[config.mk]
export PLATFORM = ihp-sg13g2
export DESIGN_NAME = uart_rx_ctrl
export DESIGN_NICKNAME = d
export VERILOG_FILES = /design/src/rtl/uart_pkg.sv /design/src/rtl/uart_rx_ctrl_sync_2ff.sv /design/src/rtl/uart_rx_ctrl.sv
export SDC_FILE = /design/constraint.sdc
export NUM_CORES = 1
export LEC_CHECK = 0
export ABC_AREA = 1
export BUFFER_PORTS_ARGS = -buffer_cell sg13g2_buf_2
export CORE_MARGIN = 20
export CORE_UTILIZATION = 62
export DETAILED_ROUTE_END_ITERATION = 16
export PLACE_DENSITY = 0.87
export SYNTH_ARGS = -nofsm -noshare
export SYNTH_HDL_FRONTEND = slang
export SYNTH_SLANG_ARGS = --single-unit
[constraint.sdc]
create_clock -name i_clk -period 1.45 [get_ports i_clk]
set_input_delay 0.3625 -clock i_clk [delete_from_list [all_inputs] [get_ports i_clk]]
set_output_delay 0.3625 -clock i_clk [all_outputs]
set_load 0.005 [all_outputs]
[src/rtl/uart_pkg.sv]
// Shared UART definitions: receiver state encoding, default
// oversampling ratio and the counter-width helper.
package uart_pkg;

    typedef enum logic [1:0] {
        IDLE  = 2'd0,
        START = 2'd1,
        DATA  = 2'd2,
        STOP  = 2'd3
    } rx_state_t;

    localparam int OVERSAMPLE_DEF = 16;

    // Bits needed to hold the value (at least 1).
    function automatic int clogb2(input int value);
        int v;
        int r;
        r = 0;
        for (v = value; v > 0; v = v >> 1) begin
            r = r + 1;
        end
        return (r == 0) ? 1 : r;
    endfunction

endpackage

[src/rtl/uart_rx_ctrl_sync_2ff.sv]
// Two-flop synchronizer for a single asynchronous input bit,
// with a configurable reset value.
module sync_2ff #(
    parameter logic RST_VAL = 1'b1
) (
    input  logic i_clk,
    input  logic i_reset,
    input  logic i_d,
    output logic o_q
);

    logic meta;

    always_ff @(posedge i_clk) begin
        if (!i_reset) begin
            meta <= RST_VAL;
            o_q  <= RST_VAL;
        end else begin
            meta <= i_d;
            o_q  <= meta;
        end
    end

endmodule

[src/rtl/uart_rx_ctrl.sv]
// Oversampled UART receiver: start detect, mid-bit sampling,
// LSB-first shift, stop check, one-cycle done strobe.
module uart_rx_ctrl
    import uart_pkg::*;
#(
    parameter int NB_DATA    = 8,
    parameter int SB_TICK    = 16,
    parameter int OVERSAMPLE = OVERSAMPLE_DEF
) (
    input  logic               i_clk,
    input  logic               i_reset,
    input  logic               i_tick,
    input  logic               i_rx,
    output logic [NB_DATA-1:0] o_data,
    output logic               o_rx_done,
    output logic               o_frame_err
);

    localparam int TICK_MAX = (OVERSAMPLE > SB_TICK) ? OVERSAMPLE : SB_TICK;
    localparam int TICK_W   = clogb2(TICK_MAX - 1);
    localparam int BIT_W    = clogb2(NB_DATA - 1);

    localparam logic [TICK_W-1:0] MID_T  = TICK_W'(OVERSAMPLE / 2 - 1);
    localparam logic [TICK_W-1:0] BIT_T  = TICK_W'(OVERSAMPLE - 1);
    localparam logic [TICK_W-1:0] STOP_T = TICK_W'(SB_TICK - 1);
    localparam logic [BIT_W-1:0]  LAST_B = BIT_W'(NB_DATA - 1);

    logic rx_s;

    rx_state_t          state, state_n;
    logic [TICK_W-1:0]  tick_cnt, tick_n;
    logic [BIT_W-1:0]   bit_cnt, bit_n;
    logic [NB_DATA-1:0] shreg, shreg_n;
    logic [NB_DATA-1:0] data_n;
    logic               done_n;
    logic               ferr_n;

    sync_2ff #(
        .RST_VAL(1'b1)
    ) u_sync (
        .i_clk  (i_clk),
        .i_reset(i_reset),
        .i_d    (i_rx),
        .o_q    (rx_s)
    );

    always_comb begin
        state_n = state;
        tick_n  = tick_cnt;
        bit_n   = bit_cnt;
        shreg_n = shreg;
        data_n  = o_data;
        ferr_n  = o_frame_err;
        done_n  = 1'b0;
        unique case (state)
            IDLE: begin
                if (!rx_s) begin
                    state_n = START;
                    tick_n  = '0;
                end
            end
            START: begin
                if (i_tick) begin
                    if (tick_cnt == MID_T) begin
                        tick_n = '0;
                        if (!rx_s) begin
                            state_n = DATA;
                            bit_n   = '0;
                        end else begin
                            state_n = IDLE;
                        end
                    end else begin
                        tick_n = tick_cnt + 1'b1;
                    end
                end
            end
            DATA: begin
                if (i_tick) begin
                    if (tick_cnt == BIT_T) begin
                        tick_n  = '0;
                        shreg_n = {rx_s, shreg[NB_DATA-1:1]};
                        if (bit_cnt == LAST_B) begin
                            state_n = STOP;
                        end else begin
                            bit_n = bit_cnt + 1'b1;
                        end
                    end else begin
                        tick_n = tick_cnt + 1'b1;
                    end
                end
            end
            STOP: begin
                if (i_tick) begin
                    if (tick_cnt == STOP_T) begin
                        state_n = IDLE;
                        tick_n  = '0;
                        data_n  = shreg;
                        ferr_n  = ~rx_s;
                        done_n  = 1'b1;
                    end else begin
                        tick_n = tick_cnt + 1'b1;
                    end
                end
            end
        endcase
    end

    always_ff @(posedge i_clk) begin
        if (!i_reset) begin
            state       <= IDLE;
            tick_cnt    <= '0;
            bit_cnt     <= '0;
            shreg       <= '0;
            o_data      <= '0;
            o_rx_done   <= 1'b0;
            o_frame_err <= 1'b0;
        end else begin
            state       <= state_n;
            tick_cnt    <= tick_n;
            bit_cnt     <= bit_n;
            shreg       <= shreg_n;
            o_data      <= data_n;
            o_rx_done   <= done_n;
            o_frame_err <= ferr_n;
        end
    end

endmodule

Word level (Yosys, flattened, before mapping)
Cells that the tools add are included.
{ "totals": {"reg_bits": 29, "input_bits": 4, "out_inout_bits": 10, "wordCells": 62} }
{ "classes": {"addsub": 2, "n_eq_ne": 17, "mux": 24, "bitwise_logic": 1, "n_reduce_logical": 9} }
{ "ops": {"columns": ["op", "n"], "rows": [
  ["2-to-1 mux 4 bit", 5],
  ["inequality test 2 bit (second input constant)", 10],
  ["2-to-1 mux 2 bit", 9],
  ["2-to-1 mux 3 bit", 6],
  ["one-hot mux 4 bit (3 select lines)", 1],
  ["AND reduction 3 bit", 4],
  ["one-hot mux 2 bit (4 select lines)", 1],
  ["AND reduction 8 bit", 1],
  ["AND reduction 7 bit", 1],
  ["one-hot mux 3 bit (2 select lines)", 1],
  ["adder 4 x 1 -> 4 bit (second input constant)", 1],
  ["== test 2 bit (second input constant)", 2],
  ["== test 4 x 3 -> 1 bit (second input constant)", 1],
  ["== test 4 bit (second input constant)", 1],
  ["adder 3 x 1 -> 3 bit (second input constant)", 1],
  ["== test 3 bit (second input constant)", 1],
  ["== test 2 x 1 -> 1 bit (second input constant)", 1],
  ["zero test 2 bit", 1],
  ["inequality test 2 x 1 -> 1 bit (second input constant)", 1],
  ["nonzero test 2 bit", 1],
  ["OR reduction 2 bit", 1],
  ["2-to-1 mux 1 bit", 1],
  ["inverter 1 bit", 1]
]} }

Longest topological paths before layout
Gate-level depths: netlist of the first run.
{ "depth": {"depth_word": 5, "mapped_depth": 9, "mapped_depth_nobuf": 9} }

Cells and area by module
A second synthesis of the first run with hierarchy kept.
{ "unflattened": {"hier_cells": 164, "area_unflattened_um2": 2601.8} }
{ "modules_own_cells": {"columns": ["mod", "instances", "cells_per_inst", "area_per_inst_um2", "seq_area_each_um2"], "rows": [
  ["uart_rx_ctrl", 1, 157, 2460.3, 1322.7],
  ["sync_2ff", 1, 7, 141.5, 98.0]
]} }

Worst setup path before layout of the first run
No wires, ideal clock.
{ "synth_timing": {"kind": "input -> register", "start": "input port i_tick", "end": "register o_data[5]", "setup_ns": 0.124, "arrival_time_ns": 0.842, "required_ns": 1.326, "setup_slack_ns": 0.484, "cell_stages": 6, "n_path_buf": 2, "cell_sequence": "nand2_1 > nor2_2 > nand3_1 > buf_4 > buf_8 > a21oi_1"} }
{ "synth_between": {"elab_chain_cells": 1} }
{ "synth_rtl": {"columns": ["element", "line_no", "rtl"], "rows": [
  ["from (decl)", "uart_rx_ctrl.sv:12", "input logic i_tick,"],
  ["AND reduction 3 bit (no line)", null, null],
  ["to (signal assigned)", "uart_rx_ctrl.sv:122", "o_data <= data_n;"],
  ["to (decl)", "uart_rx_ctrl.sv:14", "output logic [NB_DATA-1:0] o_data,"]
]} }
Every way passes these cells.
A chain may end at the register's enable or synchronous reset.

Worst setup path after layout of the first run
{ "layout_timing": {"start": "register tick_cnt[0]", "end": "register o_data[1]"} }
{ "layout_between": {"elab_chain_cells": 2} }
{ "layout_rtl": {"columns": ["element", "line_no", "rtl"], "rows": [
  ["from (decl)", "uart_rx_ctrl.sv:31", "logic [TICK_W-1:0] tick_cnt, tick_n;"],
  ["from (signal assigned)", "uart_rx_ctrl.sv:119", "tick_cnt <= tick_n;"],
  ["== test 4 bit", "uart_rx_ctrl.sv:94", "if (tick_cnt == STOP_T) begin"],
  ["AND reduction 3 bit (no line)", null, null]
]} }
Every way passes these cells.

==> impl_metrics.toml, run 1 <==
[cts]
cts_num_sinks = 29
cts_buffers = 9
cts-resized-gates = 0
cts_root_buffer = "buf_2"
cts_tree = "built"
cts_buffer_depth = 2
hold_buffers = 0
clkLatencyLatePin_ns = 0.22
htree_levels = 3
postCtsSetupRepairBufs = 0
cts.reportedPaths.clkPinSlew_ns = 0.05

[global_routing]
grt_antenna_before_repair = 0
grt_max_degree = 9
grt_pass1_wl_um = 6357
grt_remaining_overflow = 0
grt_pass1_vias = 1141
grt_usage = 0.05498

[final_layout]
multi_input_area_sq_um = 838.2
drive_above_1_share = 0.1308
regArea_sq_mm = 0.001421
fill_cells = 185
antennaDiodeCount = 0
layout_common_cells = "29 x inv_1, 29 x dfrbpq_1, 29 x tiehi"
syn_to_final_growth_pct = 15.76
nNetsFinal = 217

[worst_setup_path]
worst_ep_required_time_ns = 1.55
cp_slowest_cell = "dfrbpq_1"
critical_path.top_delay_family = "simple AND/OR/NAND/NOR gates"
rrSetupSlack_ns = 0.33
crit_start = "tick_cnt[0]"
crit_fanout = 6
path_depth = 6
max_stage_delay_ns = 0.23
worstPathCellList = "nand3_1, nor2_2, nand3_1, buf_1, o21ai_1, a21oi_1"
crit_type = "register to register"
r2r-start = "tick_cnt[0]"
critPathCapture = "o_data[1]"
cp_common_cell = "nand3_1"
worstSetupStartpointType = "register"
rr_endpoint = "o_data[1]"
r2r_cells = 6
critPathBufInv = 1
arrival_ns = 1.21
critPathCaptureType = "register"

[placement]
gp_congestion = 0.4931
io_buffers = 13
place_ws_ns = 0.2579
dp_hpwl_um = 3033

[route]
post-route-drc-count = 0
viasPerCell = 5.322
highest_layer = "Metal5"
drtAntennaViolNets = 0
vias = 1139
initialDrtViolationCount = 65
routed_wl_um = 3837
wl_metal3_um = 1477
firstDrtPassIters = 4
wl_per_cell_um = 17.93
dr_wl_metal4_um = 204
metal2_length_um = 2129

[floorplanning]
core_area_sq_mm = 0.003803
row_count = 16
start_util = 0.6570
well_tap_count = 0
die_w_um = 103.5
design.portCount = 14
die_y_um = 103.5
dieArea_sq_mm = 0.01071

[power_and_ir_drop]
p_int_mw = 1.308
p_sw_frac = 0.1983
pwr-share-clk = 0.185
p_seq_frac = 0.702
ir_drop_mv = 2.874
cellPowerDensity_mw_per_mm2 = 564.0
p_switching_uw = 323.4
power_frac_comb = 0.113
power_leakage_nw = 65.86

[logic_synthesis]
yosys.area_share.simple = 0.1583
synth_area_sq_mm = 0.002498
synth_compound_gate_area_share = 0.1714
ys_seq_area_frac = 0.5686
synth_cells = 159
synth-xor-area-share = 0.005810
avgSynthCellArea_sq_um = 15.71
synthMuxAreaShare = 0
ys_types = 20
synth_comb_area_leader = "compound AO/OA/AOI/OAI gates"
yosys_warnings = 1
ys_ff_latch = 29

[timing]
rsz0062_at_grt = "no"
hold_viol = 0
min_period_ns = 1.115
setup_viol = 0
finClkSkew_ns = 0.01188
tns_ns = 0
finalCritPeriodShare = 0.7691
relSlewSlack = 0.9383
fanout_violations = 0
max_freq_mhz = 896.7
setup_slack_ns = 0.3348
max_slew.worst_pin.slew_ns = 0.1547
report.final.slew_viol_count = 0

[hold_path]
hp-start = "u_sync.meta"
min_path_type = "register to register"

[job]
maxCapViolCount = 0

[run_status]
status = "finished clean"
-- how the worst min path moves through the flow --
stage,depth (start not counted),end,slack [ns]
6_report,1,u_sync.o_q,0.28
5_1_grt,2,u_sync.meta,0.27
4_1_cts,1,u_sync.o_q,0.29
3_5_place_dp,1,u_sync.o_q,0.27
3_3_place_gp,1,u_sync.o_q,0.26
2_1_floorplan,1,u_sync.o_q,0.25
-- cells by family (layout without fill, tap and decap cells) --
family,count (synthesis),after routing
other cells,1,29
buf+inv,33,60
xor+xnor,1,1
compound gates,46,46
flops,29,29
simple gates,49,49
-- power by group through the flow --
stage                     Clock, mW  Sequential (mW)  Combinational (mW)
after CTS                     0.313             1.14               0.180
after global routing          0.348             1.14               0.210
final                         0.302             1.15               0.184
after detailed placement          0             1.16               0.179
after floorplan                   0             1.15               0.146
after global placement            0             1.16               0.170
-- cells in the mapped netlist, drive strengths merged --
library cell | instances | share of area
nand3 | 5 | 0.018
o21ai | 20 | 0.073
nand4 | 1 | 0.0044
inv | 27 | 0.060
a21oi | 23 | 0.084
nand2b | 2 | 0.0073
buf | 6 | 0.033
xnor2 | 1 | 0.0058
nand2 | 19 | 0.058
dfrbpq | 29 | 0.57
tiehi | 1 | 0.0029
nor3 | 1 | 0.0036
a21o | 3 | 0.015
nor2b | 2 | 0.0073
nor2 | 19 | 0.060
-- cell type report --
type	instances	area share
tie cells	29	0.07277
inverters	27	0.05144
clock buffers	9	0.02823
clock inverters	3	0.005646
flip-flops and latches	29	0.4912
repair buffers	21	0.06085
multi-input cells	96	0.2898
-- stage by stage --
stage            util  total power, mW  instance area (sq um)  hold slack (ns)  cells
6_report       0.7605            1.631                   2892           0.2827    214
5_1_grt        0.7605            1.704                   2892           0.2709    214
4_1_cts        0.7605            1.638                   2892           0.2868    214
3_5_place_dp   0.7347            1.339                   2794           0.2724    202
3_3_place_gp   0.7347            1.327                   2794           0.2593    202
2_1_floorplan       -            1.299                   2702           0.2526    187
-- state kept, by name (all words and copies together), names as in the netlist --
name         count
u_sync.o_q       1
u_sync.meta      1
o_rx_done        1
state            2
tick_cnt         4
o_data           8
o_frame_err      1
bit_cnt          3
shreg            8
-- layer usage --
metal | vias to the layer above | global-route usage
Metal5 | - | 0
Metal4 | 3 | 0
Metal3 | 42 | 0.07432
Metal2 | 489 | 0.1571
Metal1 | 605 | -
Note: power is estimated with default switching activity, not from simulation.
==> inputs of run 2 (changes only) <==
Settings changed: ABC_AREA 1 to 0, CORE_UTILIZATION 62 to 52, PLACE_DENSITY 0.87 to 0.78.
Clock period 1.45 ns to 1 ns, I/O delays scaled along.
==> impl_metrics.toml, run 2 <==
[run_status]
status = "finished clean"

[floorplanning]
core_area_sq_mm = 0.004473
start_util = 0.5720
well_tap_count = 0
design.portCount = 14
dieArea_sq_mm = 0.01213
die_y_um = 110.1
die_w_um = 110.1
row_count = 17

[route]
highest_layer = "Metal4"
initialDrtViolationCount = 50
wl_per_cell_um = 19.25
wl_metal3_um = 1754
firstDrtPassIters = 4
routed_wl_um = 4235
dr_wl_metal4_um = 150
vias = 1219
drtAntennaViolNets = 0
viasPerCell = 5.541
metal2_length_um = 2329
post-route-drc-count = 0

[cts]
cts.reportedPaths.clkPinSlew_ns = 0.03
clkLatencyLatePin_ns = 0.21
htree_levels = 3
cts_root_buffer = "buf_4"
hold_buffers = 0
cts_buffer_depth = 2
cts_buffers = 9
cts_tree = "built"
cts_num_sinks = 29

[final_layout]
final_common_cell = "tiehi"
design_area_sq_mm = 0.003177
antennaDiodeCount = 0
top_regs = "o_data (8), shreg (8), tick_cnt (4)"
syn_to_final_growth_pct = 24.18
layout_common_cells = "29 x tiehi, 26 x dfrbpq_1, 24 x o21ai_1"
nNetsFinal = 223
drive_above_1_share = 0.1727
fin_util = 0.7103

[logic_synthesis]
ys_seq_area_frac = 0.5553
yosys_warnings = 1
synth-main-ff-cell = "dfrbpq_1"
synth.most_common_cell = "dfrbpq_1"
ys_top_cells_by_area = "dfrbpq_1 56%, o21ai_1 8.5%, nand2_1 6.0%"
avgSynthCellArea_sq_um = 17.29
synth_top_area_frac = 0.5553
synth_area_sq_mm = 0.002558
synth.top_cells.by_count = "29 x dfrbpq_1, 24 x o21ai_1, 21 x nand2_1"
ys_types = 24
synth_cells = 148
ys_ff_latch = 29
yosysTopAreaCell = "dfrbpq_1"

[placement]
placed_cell_area_sq_mm = 0.002976
gp_congestion = 0.4785
place_ws_ns = -0.07236
dp_hpwl_um = 3216
io_buffers = 13

[global_routing]
grt_max_degree = 9
grt_antenna_before_repair = 0
grt_pass1_wl_um = 7171
grt_remaining_overflow = 0
grt_usage = 0.05235
grt_pass1_vias = 1217

[worst_setup_path]
critPathCaptureType = "register"
arrival_ns = 1.05
crit_type = "register to register"
crit_fanout = 8
worstSetupStartpointType = "register"
worst_ep_required_time_ns = 1.09

[timing]
min_period_ns = 0.9539
finalCritPeriodShare = 0.9539
report.final.slew_viol_count = 0
relSlewSlack = 0.9332
setup_viol = 0
setup_slack_ns = 0.04611
hold_viol = 0
max_freq_mhz = 1048
tns_ns = 0
rsz0062_at_grt = "yes"
finClkSkew_ns = 0.002487
max_slew.worst_pin.slew_ns = 0.1676
fanout_violations = 0

[power_and_ir_drop]
total_power_mw = 2.239
power_leakage_nw = 97.52
ir_drop_mv = 6.441
cellPowerDensity_mw_per_mm2 = 704.8

[job]
maxCapViolCount = 0

[hold_path]
min_path_type = "primary input to register"
[run 2: layer usage]
metal | up-vias | GRT usage
Metal1 | 648 | -
Metal2 | 526 | 0.1434
Metal3 | 45 | 0.07502
Metal4 | 0 | 0
Metal5 | - | 0
[run 2: power by group]
group	internal (mW)	switching, mW	total, mW
Clock	0.337	0.264	0.601
Combinational	0.0245	0.0426	0.0671
Sequential	1.57	0.00195	1.57
Total	1.93	0.308	2.24
[run 2: cell families after synthesis]
family	after synthesis	share of synthesized area
xor+xnor	4	0.02270
compound gates	37	0.1348
buf+inv	14	0.07163
other cells	1	0.002837
flops	29	0.5553
simple gates	63	0.2128
[run 2: path summary, 6_finish.rpt]
kind,to,slack (ns),start,depth (start not counted)
worst min-delay path,u_sync.meta,0.20,i_rx,2
worst max-delay path,bit_cnt[1],0.05,state[0],4
worst min register to register,u_sync.o_q,0.27,u_sync.meta,1
worst max register to register,bit_cnt[1],0.05,state[0],4
[run 2: worst max-delay path: stages, from the launching register on]
cell and delay (ns):
dfrbpq_1 0.19, buf_1 0.15, nand3b_1 0.20, a221oi_1 0.21, o21ai_1 0.08
[run 2: stage by stage]
stage	instances	hold slack, ns
finish	220	0.1988
global route	220	0.1973
CTS	216	0.1941
detailed placement	204	0.2620
global placement	204	0.2558
floorplan	176	0.2526
[run 2: layout make-up]
type / instances / area [sq um]
Clock inverter: 3 / 16.33
Inverter: 4 / 21.77
Clock buffer: 9 / 130.6
Timing Repair Buffer: 42 / 422.8
Sequential cell: 29 / 1426
Tie cell: 29 / 210.5
Fill cell: 213 / 1295
Multi-Input combinational cell: 104 / 948.9
[run 2: what timing repair did]
item                                    in CTS  in global routing
setup buffers                                0                  4
gates resized for setup                      0                  6
endpoints found under the setup margin       0                 24
==> inputs of run 3 (changes only) <==
==> constraint.sdc (replaced) <==
create_clock -name i_clk -period 1 [get_ports i_clk]
set_input_delay 0 -clock i_clk [delete_from_list [all_inputs] [get_ports i_clk]]
set_output_delay 0 -clock i_clk [all_outputs]
set_load 0.005 [all_outputs]
==> impl_metrics.toml, run 3 (same netlist as run 2, synthesis figures left out) <==
[run_status]
status = "finished clean"

[final_layout]
syn_to_final_growth_pct = 20.07
drive_above_1_share = 0.1481
final_common_cell = "tiehi"
layout_common_cells = "29 x tiehi, 27 x dfrbpq_1, 24 x o21ai_1"
design_area_sq_mm = 0.003072
top_regs = "o_data (8), shreg (8), tick_cnt (4)"
antennaDiodeCount = 0
nNetsFinal = 219

[worst_setup_path]
crit_fanout = 6
critPathCaptureType = "register"
cp_slowest_cell = "dfrbpq_2"
worstSetupStartpointType = "register"
max_stage_delay_ns = 0.22
worst_ep_required_time_ns = 1.09
crit_type = "register to register"
arrival_ns = 1.05
worstPathCellList = "nand3b_1, buf_2, a21o_1, a221oi_1, o21ai_1"

[job]
maxCapViolCount = 0

[route]
routed_wl_um = 4070
viasPerCell = 5.500
wl_per_cell_um = 18.84
drtAntennaViolNets = 0
initialDrtViolationCount = 50
vias = 1188
firstDrtPassIters = 4
post-route-drc-count = 0

[floorplanning]
die_w_um = 110.1
well_tap_count = 0
die_y_um = 110.1
row_count = 17
design.portCount = 14
dieArea_sq_mm = 0.01213
start_util = 0.5720
core_area_sq_mm = 0.004473

[timing]
hold_viol = 0
min_period_ns = 0.9596
setup_viol = 0
fanout_violations = 0
finClkSkew_ns = 0.004794
tns_ns = 0
finalCritPeriodShare = 0.9596
holdWs_ns = 0.01530
relSlewSlack = 0.9323
rsz0062_at_grt = "no"
max_slew.worst_pin.slew_ns = 0.1697
max_freq_mhz = 1042
report.final.slew_viol_count = 0

[cts]
cts_buffer_depth = 2
cts_root_buffer = "buf_4"
clkLatencyLatePin_ns = 0.21
cts_num_sinks = 29
cts.reportedPaths.clkPinSlew_ns = 0.04
cts_tree = "built"
htree_levels = 3
cts_buffers = 9

[global_routing]
grt_pass1_vias = 1166
grt_remaining_overflow = 0
grt_usage = 0.05041
grt_pass1_wl_um = 6645
grt_max_degree = 9
grt_antenna_before_repair = 0

[hold_path]
min_path_type = "primary input to register"

[placement]
gp_congestion = 0.4697
dp_hpwl_um = 3127
io_buffers = 13
placed_cell_area_sq_mm = 0.002876

[power_and_ir_drop]
ir_drop_mv = 5.013
power_leakage_nw = 101.8
cellPowerDensity_mw_per_mm2 = 731.3
[run 3: area by class of cell]
cell class	count	area (sq um)
clock buffer	9	130.6
clock inverter	3	16.33
fill	218	1401
inverter	4	21.77
multi-input combinational	104	947.1
sequential	29	1424
tie	29	210.5
timing repair buffer	38	321.1
[run 3: stage by stage]
step,power (mW),setup WS [ns],util,instances
2_1_floorplan,1.625,0.06267,-,176
3_3_place_gp,1.640,0.05351,0.6430,200
3_5_place_dp,1.641,0.004675,0.6430,200
4_1_cts,2.253,0.003620,0.6844,216
5_1_grt,2.321,0.004067,0.6868,216
6_report,2.246,0.04042,0.6868,216
[run 3: path summary, 6_finish.rpt]
check | endpoint | start | slack [ns] | depth (start not counted)
setup reg to reg | bit_cnt[1] | state[1] | 0.04 | 5
hold / removal | o_data[2] | i_reset | 0.02 | 3
hold reg to reg | u_sync.o_q | u_sync.meta | 0.26 | 1
setup / recovery | bit_cnt[1] | state[1] | 0.04 | 5
[run 3: power by group]
| part | total, mW | internal (mW) | switching, mW |
|---|---|---|---|
| Clock | 0.616 | 0.337 | 0.279 |
| Combinational | 0.0592 | 0.0187 | 0.0405 |
| Sequential | 1.57 | 1.57 | 0.00227 |
| Total | 2.25 | 1.92 | 0.322 |
[run 3: worst max-delay path, delay by kind of cell, from the launching register on]
| kind | cells | cell delay, ns |
|---|---|---|
| AOI/OAI and AO/OA | 3 | 0.37 |
| buffers and inverters | 1 | 0.11 |
| and+or+nand+nor | 1 | 0.14 |
| DFF | 1 | 0.22 |
[run 3: what timing repair did]
action / 4_1_cts / 5_1_grt
pin swaps: 1 / 4
hold buffers: 1 / 0
endpoints found under the setup margin: 3 / 22
endpoints found under the hold margin: 1 / 0
gates resized for setup: 0 / 6
setup buffers: 3 / 1
gates cloned: 0 / 0
[run 3: routing by layer]
metal | routed length (um) | up-vias | track usage | share of wire
Metal5 | 0 | - | 0 | 0
Metal4 | 73 | 0 | 0 | 0.018
Metal2 | 2246 | 533 | 0.1308 | 0.55
Metal1 | - | 640 | - | -
Metal3 | 1749 | 15 | 0.07767 | 0.43
